$ cat src/rtl/inst_fetch_pkg.sv
// inst_fetch_pkg: state encoding and sizing defaults shared by inst_fetch; IFETCH_ABORT_EN adds the FLUSH state
`ifndef COE_WIDTH
`define COE_WIDTH 32
`endif
`ifndef IQUEUE_DEPTH
`define IQUEUE_DEPTH 256
`endif
`ifndef COMMON_BRAM_DELAY
`define COMMON_BRAM_DELAY 2
`endif

package inst_fetch_pkg;

   localparam int DEF_DWIDTH     = `COE_WIDTH;
   localparam int DEF_DEPTH      = `IQUEUE_DEPTH;
   localparam int DEF_BRAM_DELAY = `COMMON_BRAM_DELAY;

   typedef enum logic [1:0] {
      IDLE,
      FETCH,
      DRAIN
`ifdef IFETCH_ABORT_EN
      ,
      FLUSH
`endif
   } state_t;

   // One slot per word in the ROM pipeline, one for the request cycle, one to keep streaming under a pop
   function automatic int fifo_depth(input int delay);
      return delay + 2;
   endfunction

endpackage

$ cat src/rtl/inst_fetch_fifo.sv
// sync_fifo_fwft: first-word-fall-through FIFO, output taken straight from storage flops, with occupancy count
module sync_fifo_fwft #(
   parameter int WIDTH = 8,
   parameter int DEPTH = 4
) (
   input  logic                         clk,
   input  logic                         rst,
   input  logic                         clr,
   input  logic                         push,
   input  logic                         pop,
   input  logic [WIDTH-1:0]             din,
   output logic [WIDTH-1:0]             dout,
   output logic                         vld,
   output logic [$clog2(DEPTH+1)-1:0]   count
);

   localparam int PW = (DEPTH > 1) ? $clog2(DEPTH) : 1;
   localparam int CW = $clog2(DEPTH + 1);
   localparam logic [PW-1:0] LAST = PW'(DEPTH - 1);
   localparam logic [CW-1:0] FULL = CW'(DEPTH);

   logic [WIDTH-1:0] mem [DEPTH];
   logic [PW-1:0]    wr_ptr, rd_ptr;

   assign dout = mem[rd_ptr];
   assign vld  = (count != '0);

   // Circular storage; clr empties the queue without touching the stored words
   always_ff @(posedge clk) begin
      if (rst) begin
         for (int i = 0; i < DEPTH; i++) mem[i] <= '0;
         wr_ptr <= '0;
         rd_ptr <= '0;
         count  <= '0;
      end else if (clr) begin
         wr_ptr <= '0;
         rd_ptr <= '0;
         count  <= '0;
      end else begin
         if (push) begin
            mem[wr_ptr] <= din;
            wr_ptr      <= (wr_ptr == LAST) ? '0 : wr_ptr + 1'b1;
         end
         if (pop) rd_ptr <= (rd_ptr == LAST) ? '0 : rd_ptr + 1'b1;
         count <= count + {{(CW-1){1'b0}}, push} - {{(CW-1){1'b0}}, pop};
      end
   end

   overflow_a : assert property (@(posedge clk) disable iff (rst) !(push && !pop && !clr && count == FULL));

endmodule

$ cat src/rtl/inst_fetch.sv
// inst_fetch: credit-limited instruction ROM reader feeding a decoder over valid/ready; IFETCH_ABORT_EN adds abort/aborted
module inst_fetch
   import inst_fetch_pkg::*;
#(
   parameter int DWIDTH            = DEF_DWIDTH,
   parameter int DEPTH             = DEF_DEPTH,
   parameter int AWIDTH            = $clog2(DEPTH),
   parameter int COMMON_BRAM_DELAY = DEF_BRAM_DELAY,
   parameter int FIFO_DEPTH        = fifo_depth(COMMON_BRAM_DELAY)
) (
   input  logic              clk,
   input  logic              rst,
   input  logic              start,
   input  logic [AWIDTH-1:0] start_pc,
   input  logic [AWIDTH:0]   inst_num,
   output logic              busy,
   output logic              done,
   output logic              rom_rden,
   output logic [AWIDTH-1:0] rom_addr,
   input  logic              rom_vld,
   input  logic [DWIDTH-1:0] rom_dout,
   output logic              inst_vld,
   output logic [DWIDTH-1:0] inst_data,
   output logic [AWIDTH-1:0] inst_pc,
`ifdef IFETCH_ABORT_EN
   input  logic              abort,
   output logic              aborted,
`endif
   input  logic              inst_rdy
);

   localparam int CW = $clog2(FIFO_DEPTH + 1);
   localparam logic [AWIDTH-1:0] LAST = AWIDTH'(DEPTH - 1);
   localparam logic [CW:0]       FD   = (CW+1)'(FIFO_DEPTH);
   localparam logic [AWIDTH:0]   ONE  = (AWIDTH+1)'(1);

   state_t            state;
   logic [AWIDTH-1:0] pc, ret_pc;
   logic [AWIDTH:0]   remain, num, delivered;
   logic [CW-1:0]     inflight, fifo_count;
   logic [CW:0]       occ;
   logic              fifo_vld, flush, accept, push, pop, can_issue;

   function automatic logic [AWIDTH-1:0] nxt(input logic [AWIDTH-1:0] a);
      return (a == LAST) ? '0 : a + 1'b1;
   endfunction

`ifdef IFETCH_ABORT_EN
   assign flush = (state == FLUSH);
`else
   assign flush = 1'b0;
`endif

   assign inst_vld  = fifo_vld & ~flush;
   assign pop       = inst_vld & inst_rdy;
   assign accept    = rom_vld & (inflight != '0);
   assign push      = accept & ~flush;
   // Words committed after this cycle: queued + in flight + the request on the bus, less the word leaving now
   assign occ       = {1'b0, fifo_count} + {1'b0, inflight} + {{CW{1'b0}}, rom_rden} - {{CW{1'b0}}, pop};
   assign can_issue = (remain != '0) && (occ < FD);

   // Reads outstanding at the ROM; a return with nothing outstanding is stale and not counted
   always_ff @(posedge clk) begin
      if (rst) inflight <= '0;
      else inflight <= inflight + {{(CW-1){1'b0}}, rom_rden} - {{(CW-1){1'b0}}, accept};
   end

   // Control FSM driving the registered ROM request and status outputs
   always_ff @(posedge clk) begin
      if (rst) begin
         state     <= IDLE;
         busy      <= 1'b0;
         done      <= 1'b0;
         rom_rden  <= 1'b0;
         rom_addr  <= '0;
         pc        <= '0;
         ret_pc    <= '0;
         remain    <= '0;
         num       <= '0;
         delivered <= '0;
`ifdef IFETCH_ABORT_EN
         aborted   <= 1'b0;
`endif
      end else begin
         done <= 1'b0;
`ifdef IFETCH_ABORT_EN
         aborted <= 1'b0;
`endif
         if (push) ret_pc <= nxt(ret_pc);
         if (pop) delivered <= delivered + {{AWIDTH{1'b0}}, pop};
         case (state)
            IDLE: begin
               if (start) begin
                  num       <= inst_num;
                  delivered <= '0;
                  ret_pc    <= start_pc;
                  if (inst_num == '0) begin
                     done <= 1'b1;
                  end else begin
                     busy     <= 1'b1;
                     rom_rden <= 1'b1;
                     rom_addr <= start_pc;
                     pc       <= nxt(start_pc);
                     remain   <= inst_num - ONE;
                     state    <= (inst_num == ONE) ? DRAIN : FETCH;
                  end
               end
            end
            FETCH: begin
               rom_rden <= can_issue;
               if (can_issue) begin
                  rom_addr <= pc;
                  pc       <= nxt(pc);
                  remain   <= remain - ONE;
                  if (remain == ONE) state <= DRAIN;
               end
            end
            DRAIN: begin
               rom_rden <= 1'b0;
               if (!rom_rden && inflight == '0 && delivered + {{AWIDTH{1'b0}}, pop} == num) begin
                  done  <= 1'b1;
                  busy  <= 1'b0;
                  state <= IDLE;
               end
            end
`ifdef IFETCH_ABORT_EN
            FLUSH: begin
               rom_rden <= 1'b0;
               if (inflight == '0) begin
                  aborted <= 1'b1;
                  busy    <= 1'b0;
                  state   <= IDLE;
               end
            end
`endif
            default: state <= IDLE;
         endcase
`ifdef IFETCH_ABORT_EN
         if (abort && (state == FETCH || state == DRAIN)) begin
            rom_rden <= 1'b0;
            done     <= 1'b0;
            busy     <= 1'b1;
            state    <= FLUSH;
         end
`endif
      end
   end

   sync_fifo_fwft #(
      .WIDTH (DWIDTH + AWIDTH),
      .DEPTH (FIFO_DEPTH)
   ) u_fifo (
      .clk   (clk),
      .rst   (rst),
      .clr   (flush),
      .push  (push),
      .pop   (pop),
      .din   ({rom_dout, ret_pc}),
      .dout  ({inst_data, inst_pc}),
      .vld   (fifo_vld),
      .count (fifo_count)
   );

endmodule

$ cat config.mk
export PLATFORM = ihp-sg13g2
export DESIGN_NAME = inst_fetch
export DESIGN_NICKNAME = d
export VERILOG_FILES = /design/src/rtl/inst_fetch_pkg.sv /design/src/rtl/inst_fetch_fifo.sv /design/src/rtl/inst_fetch.sv
export SDC_FILE = /design/constraint.sdc
export NUM_CORES = 1
export LEC_CHECK = 0
export ABC_AREA = 1
export BUFFER_PORTS_ARGS = -buffer_cell sg13g2_buf_2
export CORE_MARGIN = 24
export CORE_UTILIZATION = 32
export DETAILED_ROUTE_END_ITERATION = 6
export PLACE_DENSITY = 0.58
export SETUP_SLACK_MARGIN = 0.05
export SYNTH_ARGS = -nofsm -noshare
export SYNTH_HDL_FRONTEND = slang
export SYNTH_HIERARCHICAL = 1
export SYNTH_SLANG_ARGS = --single-unit
export TNS_END_PERCENT = 20
$ cat constraint.sdc
create_clock -name clk -period 2.2 [get_ports clk]
set_input_delay 0.22 -clock clk [delete_from_list [all_inputs] [get_ports clk]]
set_output_delay 0.22 -clock clk [all_outputs]
set_load 0.02 [all_outputs]
==> flow_summary_export.csv, run 1 <==
group,metric,value,unit
synth,ys_seq_area_share,50.7,%
placed_design,numPortBuffers,105,
global_routing,grt.total_usage,6.00,%
synth,postSynthCellCount,1507,
synth,ys_seq_elements,228,
layout,multiInputGateArea,0.00875,mm^2
synth,synthesis.area,0.0220,mm^2
layout,final_cell_mix,"nand2_1, dfrbpq_1, tiehi",
setup_path,worst_r2r_startpoint,"u_fifo/count[0]$_SDFF_PP0_",
clock_tree,cts_buffer_depth,3,
setup_path,slowest_delay,0.28,ns
sta,finalCriticalPeriod,1.92,ns
setup_path,required,1.98,ns
global_routing,grt_max_degree,9,
synth,synth_cell_types,34,
clock_tree,cts_hold_buf,0,
clock_tree,clockRootBuffer,"buf_8",
clock_tree,path_clk_slew,0.02,ns
pwr,powerDensity,460,mW/mm^2
setup_path,reg2regPathDepth,14,
layout,area_growth,18.4,%
job,maxCapViolCount,0,
setup_path,crit_chain,"buf_1 > buf_2 > buf_1 > buf_1 > a21oi_1 > a22oi_1 > buf_2",
placed_design,gp_congestion,0.515,
sta,timing.final.crit_share,87.2,%
floorplanning,fp.dieW,310,um
layout,antenna-diode-count,0,
routing,via_count,10300,
placed_design,dp_cells,1875,
worst_hold_path,holdCritStartpoint,"rom_dout[13]",
placed_design,hpwl,34800,um
floorplanning,initial_utilization,32.7,%
routing,drt-initial-drc-count,468,
layout,nets,1969,
layout,fin_cells,1917,
sta,finalHoldViolations,0,
floorplanning,die_y,310,um
setup_path,slowest_stage,"dfrbpq_1",
layout,final_common_cell,"nand2_1",
clock_tree,cts_sinks,228,
floorplanning,pin_count,106,
sta,tns,0,ns
status,status,"finished, final reports clean",
sta,fmax,521,MHz
worst_hold_path,min_path_cells,3,
layout,fin_util,38.7,%
layout,seq_area,0.0112,mm^2
clock_tree,clk_latency,0.30,ns
setup_path,cpMostUsedCell,"buf_1",
sta,slew_violations,0,
setup_path,cp_max_fo,8,
setup_path,reg2reg_slack,0.31,ns
clock_tree,htree_num_levels,3,
sta,drv_fanout,0,
routing,drtPass1Iterations,4,
sta,fin_skew,0.00706,ns
synth,ys.flop_type,"dfrbpq_1",
clock_tree,cts_resized,0,
setup_path,critPathCaptureType,"primary output",
clock_tree,cts_tree,"built",
layout,fill_cells,4355,
routing,drc,0,
routing,wire_per_inst,23.2,um
floorplanning,die_area,0.0963,mm^2
setup_path,crit_path_start_kind,"flop",
setup_path,r2r_end,"rom_addr[6]$_SDFFE_PP0P_",
synth,syn_area_per_cell,14.6,um^2
setup_path,path_class,"reg2out",
global_routing,grt_pass1_wl,69300,um
floorplanning,taps,0,
synth,ys_warn_count,4,
routing,routed_wl,44400,um
setup_path,crit_buf_inv,5,
floorplanning,rows,68,
layout,final_layout_size_suffix_gt1_share,9.75,%
clock_tree,cts_setup_buffers,0,
sta,setup_violations,0,
routing,ant_nets,0,
routing,via_per_inst,5.35,
global_routing,grt_pass1_vias,10700,
global_routing,grt_overflow,0,
sta,worst_pin_slew,0.317,ns
worst_hold_path,min_to,"u_fifo/mem[0][21]$_SDFFCE_PN0P_",
global_routing,antenna_found_initial,0,
sta,grt_setup_unrepaired,"no",
setup_path,critPathArrivalTime,1.70,ns
pwr,total_power,12.0,mW
clock_tree,cts_buffers,38,
worst_hold_path,hp-class,"in2reg",
sta,whs,0.110,ns
sta,relSlewSlack,87.4,%
setup_path,cp_top_family,"buffers and inverters",
floorplanning,core,0.0674,mm^2
pwr,irDropWorstVdd,0.0110,V
pwr,p_leak,2680,nW
==> final cells by class <==
class                           instances  area share (%)
Timing Repair Buffer                  236            7.50
Clock inverter                          1          0.0418
Multi-Input combinational cell       1028            33.6
Sequential cell                       228            42.8
Inverter                              153            3.26
Tie cell                              230            6.40
Clock buffer                           41            6.38
==> per-stage QoR <==
| stage | worst slack [ns] | cell area, um^2 |
|---|---|---|
| final | 0.282 | 26100 |
| after global routing | 0.0575 | 26100 |
| after CTS | 0.241 | 26100 |
| after detailed placement | 0.333 | 24400 |
| after global placement | 0.369 | 24400 |
| after floorplan | 0.549 | 23700 |
==> tightest hold or removal path, cell delays in order <==
cell and delay (ns):
buf_2 0.07, nand2_1 0.04, nand2_1 0.04
==> cell usage after synthesis, types with 12 or more instances <==
| library cell | instances | area share [%] |
|---|---|---|
| nand2_1 | 414 | 14 |
| dfrbpq_1 | 228 | 51 |
| inv_1 | 148 | 3.7 |
| a21oi_1 | 143 | 5.9 |
| o21ai_1 | 132 | 5.4 |
| nand3_1 | 112 | 4.6 |
| nor2_1 | 58 | 1.9 |
| a22oi_1 | 48 | 2.4 |
| nor2b_1 | 48 | 2.0 |
| buf_1 | 40 | 1.3 |
| buf_8 | 26 | 2.8 |
| buf_2 | 17 | 0.70 |
| xnor2_1 | 15 | 0.99 |
| buf_4 | 12 | 0.79 |
==> worst max path at each step <==
| stage | start | end | slack [ns] | cells after the start |
|---|---|---|---|---|
| after detailed placement | u_fifo/count[0]$_SDFF_PP0_ | rom_addr[6]$_SDFFE_PP0P_ | 0.33 | 14 |
| final | flop | inst_data[23] | 0.28 | 7 |
| after global routing | u_fifo/count[0]$_SDFF_PP0_ | done$_SDFF_PP0_ | 0.06 | 13 |
| after floorplan | u_fifo/count[0]$_SDFF_PP0_ | state[0]$_SDFFE_PP0P_ | 0.55 | 17 |
| after global placement | u_fifo/count[0]$_SDFF_PP0_ | done$_SDFF_PP0_ | 0.37 | 14 |
| after CTS | flop | inst_data[23] | 0.24 | 7 |
==> cell families (layout without fill, tap and decap cells) <==
| kind of cell | Yosys count | count (layout) | share of synthesized area [%] |
|---|---|---|---|
| DFF | 228 | 228 | 50.7 |
| xor gates and xnor gates | 18 | 18 | 1.19 |
| AOI/OAI and AO/OA | 327 | 327 | 13.9 |
| and+or+nand+nor | 682 | 682 | 24.5 |
| buffers and inverters | 248 | 431 | 9.45 |
| other | 3 | 230 | 0.0989 |
| muxes | 1 | 1 | 0.0824 |
==> state kept, by name (all words and copies together), names as in the netlist, 2 cells and up, named ones only <==
register and count:
remain 9, num 9, u_fifo/mem 160, rom_addr 8, u_fifo/wr_ptr 2, pc 8, ret_pc 8, u_fifo/count 3
state 2, delivered 9, u_fifo/rd_ptr 2, inflight 3
==> power by group <==
group	switching [mW]	internal (mW)
Combinational	1.15	0.656
Sequential	0.227	6.28
Clock	1.27	2.41
Total	2.66	9.34
==> per-layer routing <==
layer   wire [um]  track usage (%)
Metal3      21800             10.8
Metal4        583                0
Metal2      22000             13.4
Metal5          0                0
No activity file was read; power rests on OpenSTA's default activity.
==> run 2, diff against run 1 <==
--- a/config.mk
+++ b/config.mk
@@ -7,6 +7,7 @@
 export LEC_CHECK = 0
 export ABC_AREA = 1
 export BUFFER_PORTS_ARGS = -buffer_cell sg13g2_buf_2
+export CAP_MARGIN = 10
 export CORE_MARGIN = 24
 export CORE_UTILIZATION = 32
 export DETAILED_ROUTE_END_ITERATION = 6
==> constraint.sdc (replaced) <==
create_clock -name clk -period 2.06 [get_ports clk]
set_input_delay 0.206 -clock clk [delete_from_list [all_inputs] [get_ports clk]]
set_output_delay 0.206 -clock clk [all_outputs]
set_load 0.02 [all_outputs]
==> flow_summary_export.csv, run 2 (same netlist as run 1, synthesis figures left out) <==
group,metric,value,unit
floorplanning,taps,0,
pwr,power_frac_clock,30.6,%
global_routing,grt_pass1_wl,70200,um
floorplanning,die_area,0.0963,mm^2
sta,slew_violations,0,
sta,finalHoldViolations,0,
clock_tree,cts_buffers,38,
routing,drtPass1Iterations,4,
job,maxCapViolCount,0,
pwr,total_power,12.8,mW
pwr,swShare,22.1,%
sta,worst_pin_slew,0.320,ns
worst_hold_path,hp-class,"in2reg",
global_routing,antenna_found_initial,0,
layout,final_common_cell,"nand2_1",
floorplanning,fp.dieW,310,um
sta,timing.final.ws_setup,0.227,ns
setup_path,crit_buf_inv,3,
clock_tree,cts_buffer_depth,3,
routing,routed_wl,45100,um
routing,wire_per_inst,23.4,um
pwr,combPwrFrac,15.2,%
placed_design,numPortBuffers,105,
sta,finalCriticalPeriod,1.83,ns
clock_tree,path_clk_slew,0.03,ns
pwr,intPower,9.99,mW
routing,via_per_inst,5.37,
sta,grt_setup_unrepaired,"yes",
placed_design,hpwl,35200,um
layout,nets,1978,
pwr,irDropWorstVdd,0.0105,V
layout,final_area,0.0262,mm^2
layout,area_growth,18.7,%
setup_path,critPathArrivalTime,2.00,ns
setup_path,slowest_stage,"nor2_1",
sta,drv_fanout,0,
layout,fin_util,38.8,%
floorplanning,rows,68,
global_routing,grt.total_usage,6.06,%
clock_tree,clk_latency,0.30,ns
layout,final_layout_size_suffix_gt1_share,9.81,%
pwr,pwr-share-seq,54.2,%
layout,final_cell_mix,"nand2_1, tiehi, dfrbpq_1",
setup_path,cp_top_family,"simple AND/OR/NAND/NOR gates",
setup_path,required,2.22,ns
clock_tree,htree_num_levels,3,
placed_design,place_ws,0.195,ns
layout,fill_cells,4332,
floorplanning,initial_utilization,32.7,%
floorplanning,die_y,310,um
setup_path,crit_start,"u_fifo/count[0]$_SDFF_PP0_",
setup_path,worst_r2r_startpoint,"u_fifo/count[0]$_SDFF_PP0_",
routing,ant_nets,0,
routing,via_count,10300,
global_routing,grt_overflow,0,
pwr,switchingPower,2.84,mW
clock_tree,cts_tree,"built",
layout,multiInputGateArea,0.00876,mm^2
global_routing,grt_max_degree,9,
routing,drc,0,
sta,fmax,546,MHz
placed_design,place_area,0.0244,mm^2
sta,fin_skew,0.0108,ns
sta,relSlewSlack,87.2,%
placed_design,gp_congestion,0.517,
routing,drt-initial-drc-count,422,
setup_path,slowest_delay,0.27,ns
clock_tree,cts_sinks,228,
layout,antenna-diode-count,0,
floorplanning,pin_count,106,
global_routing,grt_pass1_vias,10700,
floorplanning,core,0.0674,mm^2
setup_path,cp_max_fo,8,
sta,timing.final.crit_share,89.0,%
sta,tns,0,ns
layout,seq_area,0.0112,mm^2
pwr,powerDensity,491,mW/mm^2
setup_path,crit_path_start_kind,"flop",
status,status,"finished, final reports clean",
setup_path,crit_chain,"nor2_1 > nand2_1 > nand2_2 > inv_1 > nand2_1 > nor4_1 > a21oi_1 > and3_1 > o21ai_1 > nor2_1 > buf_4 > buf_1 > o21ai_1 > a21oi_1",
worst_hold_path,holdCritStartpoint,"rom_dout[2]",
setup_path,critPathCaptureType,"flop",
pwr,p_leak,2680,nW
layout,regMostFlops,"u_fifo/mem",
clock_tree,clockRootBuffer,"buf_8",
setup_path,path_class,"reg2reg",
layout,largest_register_ffs,160,
sta,setup_violations,0,
## run 2: changes by cell type in the layout (fill, tap and decap cells not counted), sizes merged
| cell | delta |
|---|---|
| buf | +9 |
## run 2: routing by layer
layer	GRT usage, %	vias up	wire length, um
Metal3	10.7	120	21500
Metal2	13.8	4551	22800
Metal5	0	-	0
Metal1	-	5663	-
Metal4	0.0612	0	698
## run 2: area by class of cell
| type | instances | area share [%] |
|---|---|---|
| flip-flops and latches | 228 | 42.7 |
| clock buffers | 41 | 6.36 |
| tie cells | 230 | 6.38 |
| clock inverters | 1 | 0.0416 |
| repair buffers | 245 | 7.75 |
| inverters | 153 | 3.25 |
| multi-input cells | 1028 | 33.5 |
## run 2: worst paths after layout
| check | endpoint | slack, ns | cells past startpoint |
|---|---|---|---|
| worst min register to register | u_fifo/mem[0][16]$_SDFFCE_PN0P_ | 0.29 | 2 |
| worst max-delay path | rom_addr[7]$_SDFFE_PP0P_ | 0.23 | 14 |
| worst min-delay path | u_fifo/mem[2][10]$_SDFFCE_PN0P_ | 0.09 | 3 |
| worst max register to register | rom_addr[7]$_SDFFE_PP0P_ | 0.23 | 14 |
## run 2: through the flow
stage	std cells	hold slack [ns]
after floorplan	1734	0.269
after global placement	1878	0.279
after detailed placement	1878	0.284
after CTS	1920	0.0595
after global routing	1926	0.0632
final	1926	0.0945
## run 2: worst min-delay path, cell delays in order
cell	delay (ns)
buf_2	0.07
nand2_1	0.04
nand2_1	0.04
## run 2: what timing repair did
item                                    4_1_cts  5_1_grt
hold buffers                                  0        0
gates resized for setup                       0        4
endpoints found under the setup margin        0       12
setup buffers                                 0        6
## run 2: power by group through the flow
stage                     Sequential (mW)  Combinational [mW]  Clock (mW)
after floorplan                      6.96                1.40           0
after global placement               6.99                1.92           0
after detailed placement             7.00                1.95           0
after CTS                            6.95                1.96        4.00
after global routing                 7.00                2.21        4.17
final                                6.95                1.95        3.93
==> run 3, diff against run 2 <==
--- a/config.mk
+++ b/config.mk
@@ -11,6 +11,7 @@
 export CORE_MARGIN = 24
 export CORE_UTILIZATION = 32
 export DETAILED_ROUTE_END_ITERATION = 6
+export MAX_ROUTING_LAYER = Metal4
 export PLACE_DENSITY = 0.58
 export SETUP_SLACK_MARGIN = 0.05
 export SYNTH_ARGS = -nofsm -noshare
==> flow_summary_export.csv, run 3 (same netlist as run 1, synthesis figures left out) <==
group,metric,value,unit
status,status,"finished, final reports clean",
sta,slew_violations,0,
routing,via_count,10400,
routing,via_per_inst,5.38,
sta,grt_setup_unrepaired,"yes",
layout,final_cell_mix,"nand2_1, tiehi, dfrbpq_1",
pwr,pwr-share-seq,54.1,%
setup_path,slowest_stage,"nor2_1",
setup_path,critPathArrivalTime,1.99,ns
clock_tree,cts_tree,"built",
setup_path,required,2.22,ns
global_routing,grt_overflow,0,
setup_path,slowest_delay,0.27,ns
sta,whs,0.0967,ns
floorplanning,die_y,310,um
routing,drt-initial-drc-count,407,
pwr,irDropWorstVdd,0.0109,V
sta,finalHoldViolations,0,
worst_hold_path,min_path_cells,3,
setup_path,r2r_end,"rom_addr[7]$_SDFFE_PP0P_",
floorplanning,taps,0,
job,maxCapViolCount,0,
clock_tree,cts_sinks,228,
pwr,power_frac_clock,30.7,%
setup_path,cp_max_fo,8,
setup_path,crit_path_start_kind,"flop",
clock_tree,clockRootBuffer,"buf_8",
sta,tns,0,ns
sta,fmax,546,MHz
layout,largest_register_ffs,160,
routing,drc,0,
floorplanning,pin_count,106,
pwr,powerDensity,491,mW/mm^2
clock_tree,cts_buffer_depth,3,
layout,final_common_cell,"nand2_1",
setup_path,cp_top_family,"simple AND/OR/NAND/NOR gates",
setup_path,path_class,"reg2reg",
pwr,p_leak,2680,nW
global_routing,grt_pass1_wl,70300,um
layout,area_growth,18.7,%
floorplanning,fp.dieW,310,um
global_routing,grt.total_usage,8.37,%
clock_tree,clk_latency,0.30,ns
setup_path,crit_buf_inv,3,
setup_path,worst_r2r_startpoint,"u_fifo/count[0]$_SDFF_PP0_",
pwr,switchingPower,2.85,mW
worst_hold_path,min_to,"u_fifo/mem[2][20]$_SDFFCE_PN0P_",
placed_design,gp_congestion,0.641,
sta,fin_skew,0.0113,ns
layout,fin_cells,1926,
placed_design,dp_cells,1878,
floorplanning,initial_utilization,32.7,%
clock_tree,cts_buffers,38,
routing,drtPass1Iterations,4,
floorplanning,core,0.0674,mm^2
sta,drv_fanout,0,
floorplanning,rows,68,
setup_path,critPathCaptureType,"flop",
placed_design,numPortBuffers,105,
pwr,swShare,22.2,%
layout,regMostFlops,"u_fifo/mem",
pwr,combPwrFrac,15.2,%
layout,nets,1978,
sta,setup_violations,0,
global_routing,grt_max_degree,9,
routing,routed_wl,45100,um
pwr,total_power,12.8,mW
clock_tree,path_clk_slew,0.02,ns
floorplanning,die_area,0.0963,mm^2
sta,timing.final.crit_share,88.8,%
sta,relSlewSlack,87.3,%
placed_design,hpwl,35200,um
global_routing,antenna_found_initial,0,
sta,worst_pin_slew,0.317,ns
routing,wire_per_inst,23.4,um
setup_path,reg2regPathDepth,14,
pwr,intPower,9.99,mW
setup_path,reg2reg_slack,0.23,ns
worst_hold_path,hp-class,"in2reg",
layout,final_layout_size_suffix_gt1_share,9.81,%
clock_tree,htree_num_levels,3,
layout,antenna-diode-count,0,
routing,ant_nets,0,
global_routing,grt_pass1_vias,10800,
setup_path,crit_chain,"nor2_1 > nand2_1 > nand2_2 > inv_1 > nand2_1 > nor4_1 > a21oi_1 > and3_1 > o21ai_1 > nor2_1 > buf_4 > buf_1 > o21ai_1 > a21oi_1",
sta,finalCriticalPeriod,1.83,ns
worst_hold_path,holdCritStartpoint,"rom_dout[12]",
## run 3: worst max-delay path by stage
| stage | start | end | slack (ns) | cells after the start |
|---|---|---|---|---|
| after floorplan | u_fifo/count[0]$_SDFF_PP0_ | state[0]$_SDFFE_PP0P_ | 0.41 | 17 |
| after global placement | u_fifo/count[0]$_SDFF_PP0_ | done$_SDFF_PP0_ | 0.26 | 14 |
| after detailed placement | u_fifo/count[0]$_SDFF_PP0_ | done$_SDFF_PP0_ | 0.19 | 14 |
| after CTS | u_fifo/count[0]$_SDFF_PP0_ | done$_SDFF_PP0_ | 0.17 | 14 |
| after global routing | u_fifo/count[0]$_SDFF_PP0_ | rom_addr[1]$_SDFFE_PP0P_ | 0.05 | 14 |
| final | u_fifo/count[0]$_SDFF_PP0_ | rom_addr[7]$_SDFFE_PP0P_ | 0.23 | 14 |
## run 3: per-layer routing
| layer | vias up | GRT usage, % | wire [um] |
|---|---|---|---|
| Metal5 | - | - | 0 |
| Metal4 | 0 | 0.0612 | 770 |
| Metal3 | 134 | 10.7 | 21600 |
| Metal2 | 4556 | 13.8 | 22800 |
| Metal1 | 5669 | - | - |
## run 3: stage by stage
stage | utilization (%) | setup WS (ns) | cell area (um^2)
after floorplan | - | 0.409 | 23700
after detailed placement | 36.3 | 0.195 | 24400
after CTS | 38.7 | 0.175 | 26100
final | 38.8 | 0.230 | 26200
after global placement | 36.3 | 0.257 | 24400
after global routing | 38.8 | 0.0458 | 26200
## run 3: final cells by class
class | instances | area, um^2
sequential | 228 | 11200
clock buffer | 41 | 1660
timing repair buffer | 245 | 2030
clock inverter | 1 | 10.9
fill | 4331 | 41200
inverter | 153 | 849
multi-input combinational | 1028 | 8760
tie | 230 | 1670
## run 3: power by group through the flow
stage / clock [mW] / sequential, mW / combinational [mW]
6_report: 3.94 / 6.95 / 1.95
5_1_grt: 4.17 / 7.00 / 2.21
4_1_cts: 4.00 / 6.95 / 1.96
3_5_place_dp: 0 / 7.00 / 1.95
3_3_place_gp: 0 / 6.99 / 1.92
2_1_floorplan: 0 / 6.96 / 1.40
## run 3: repair_timing
action | in CTS | in global routing
setup buffers | 0 | 6
hold buffers | 0 | 0
endpoints found under the setup margin | 0 | 12
resized for setup | 0 | 4
## run 3: tightest hold or removal path, cell delays in order
cell     delay (ns)
buf_2          0.07
nand2_1        0.04
nand2_1        0.04
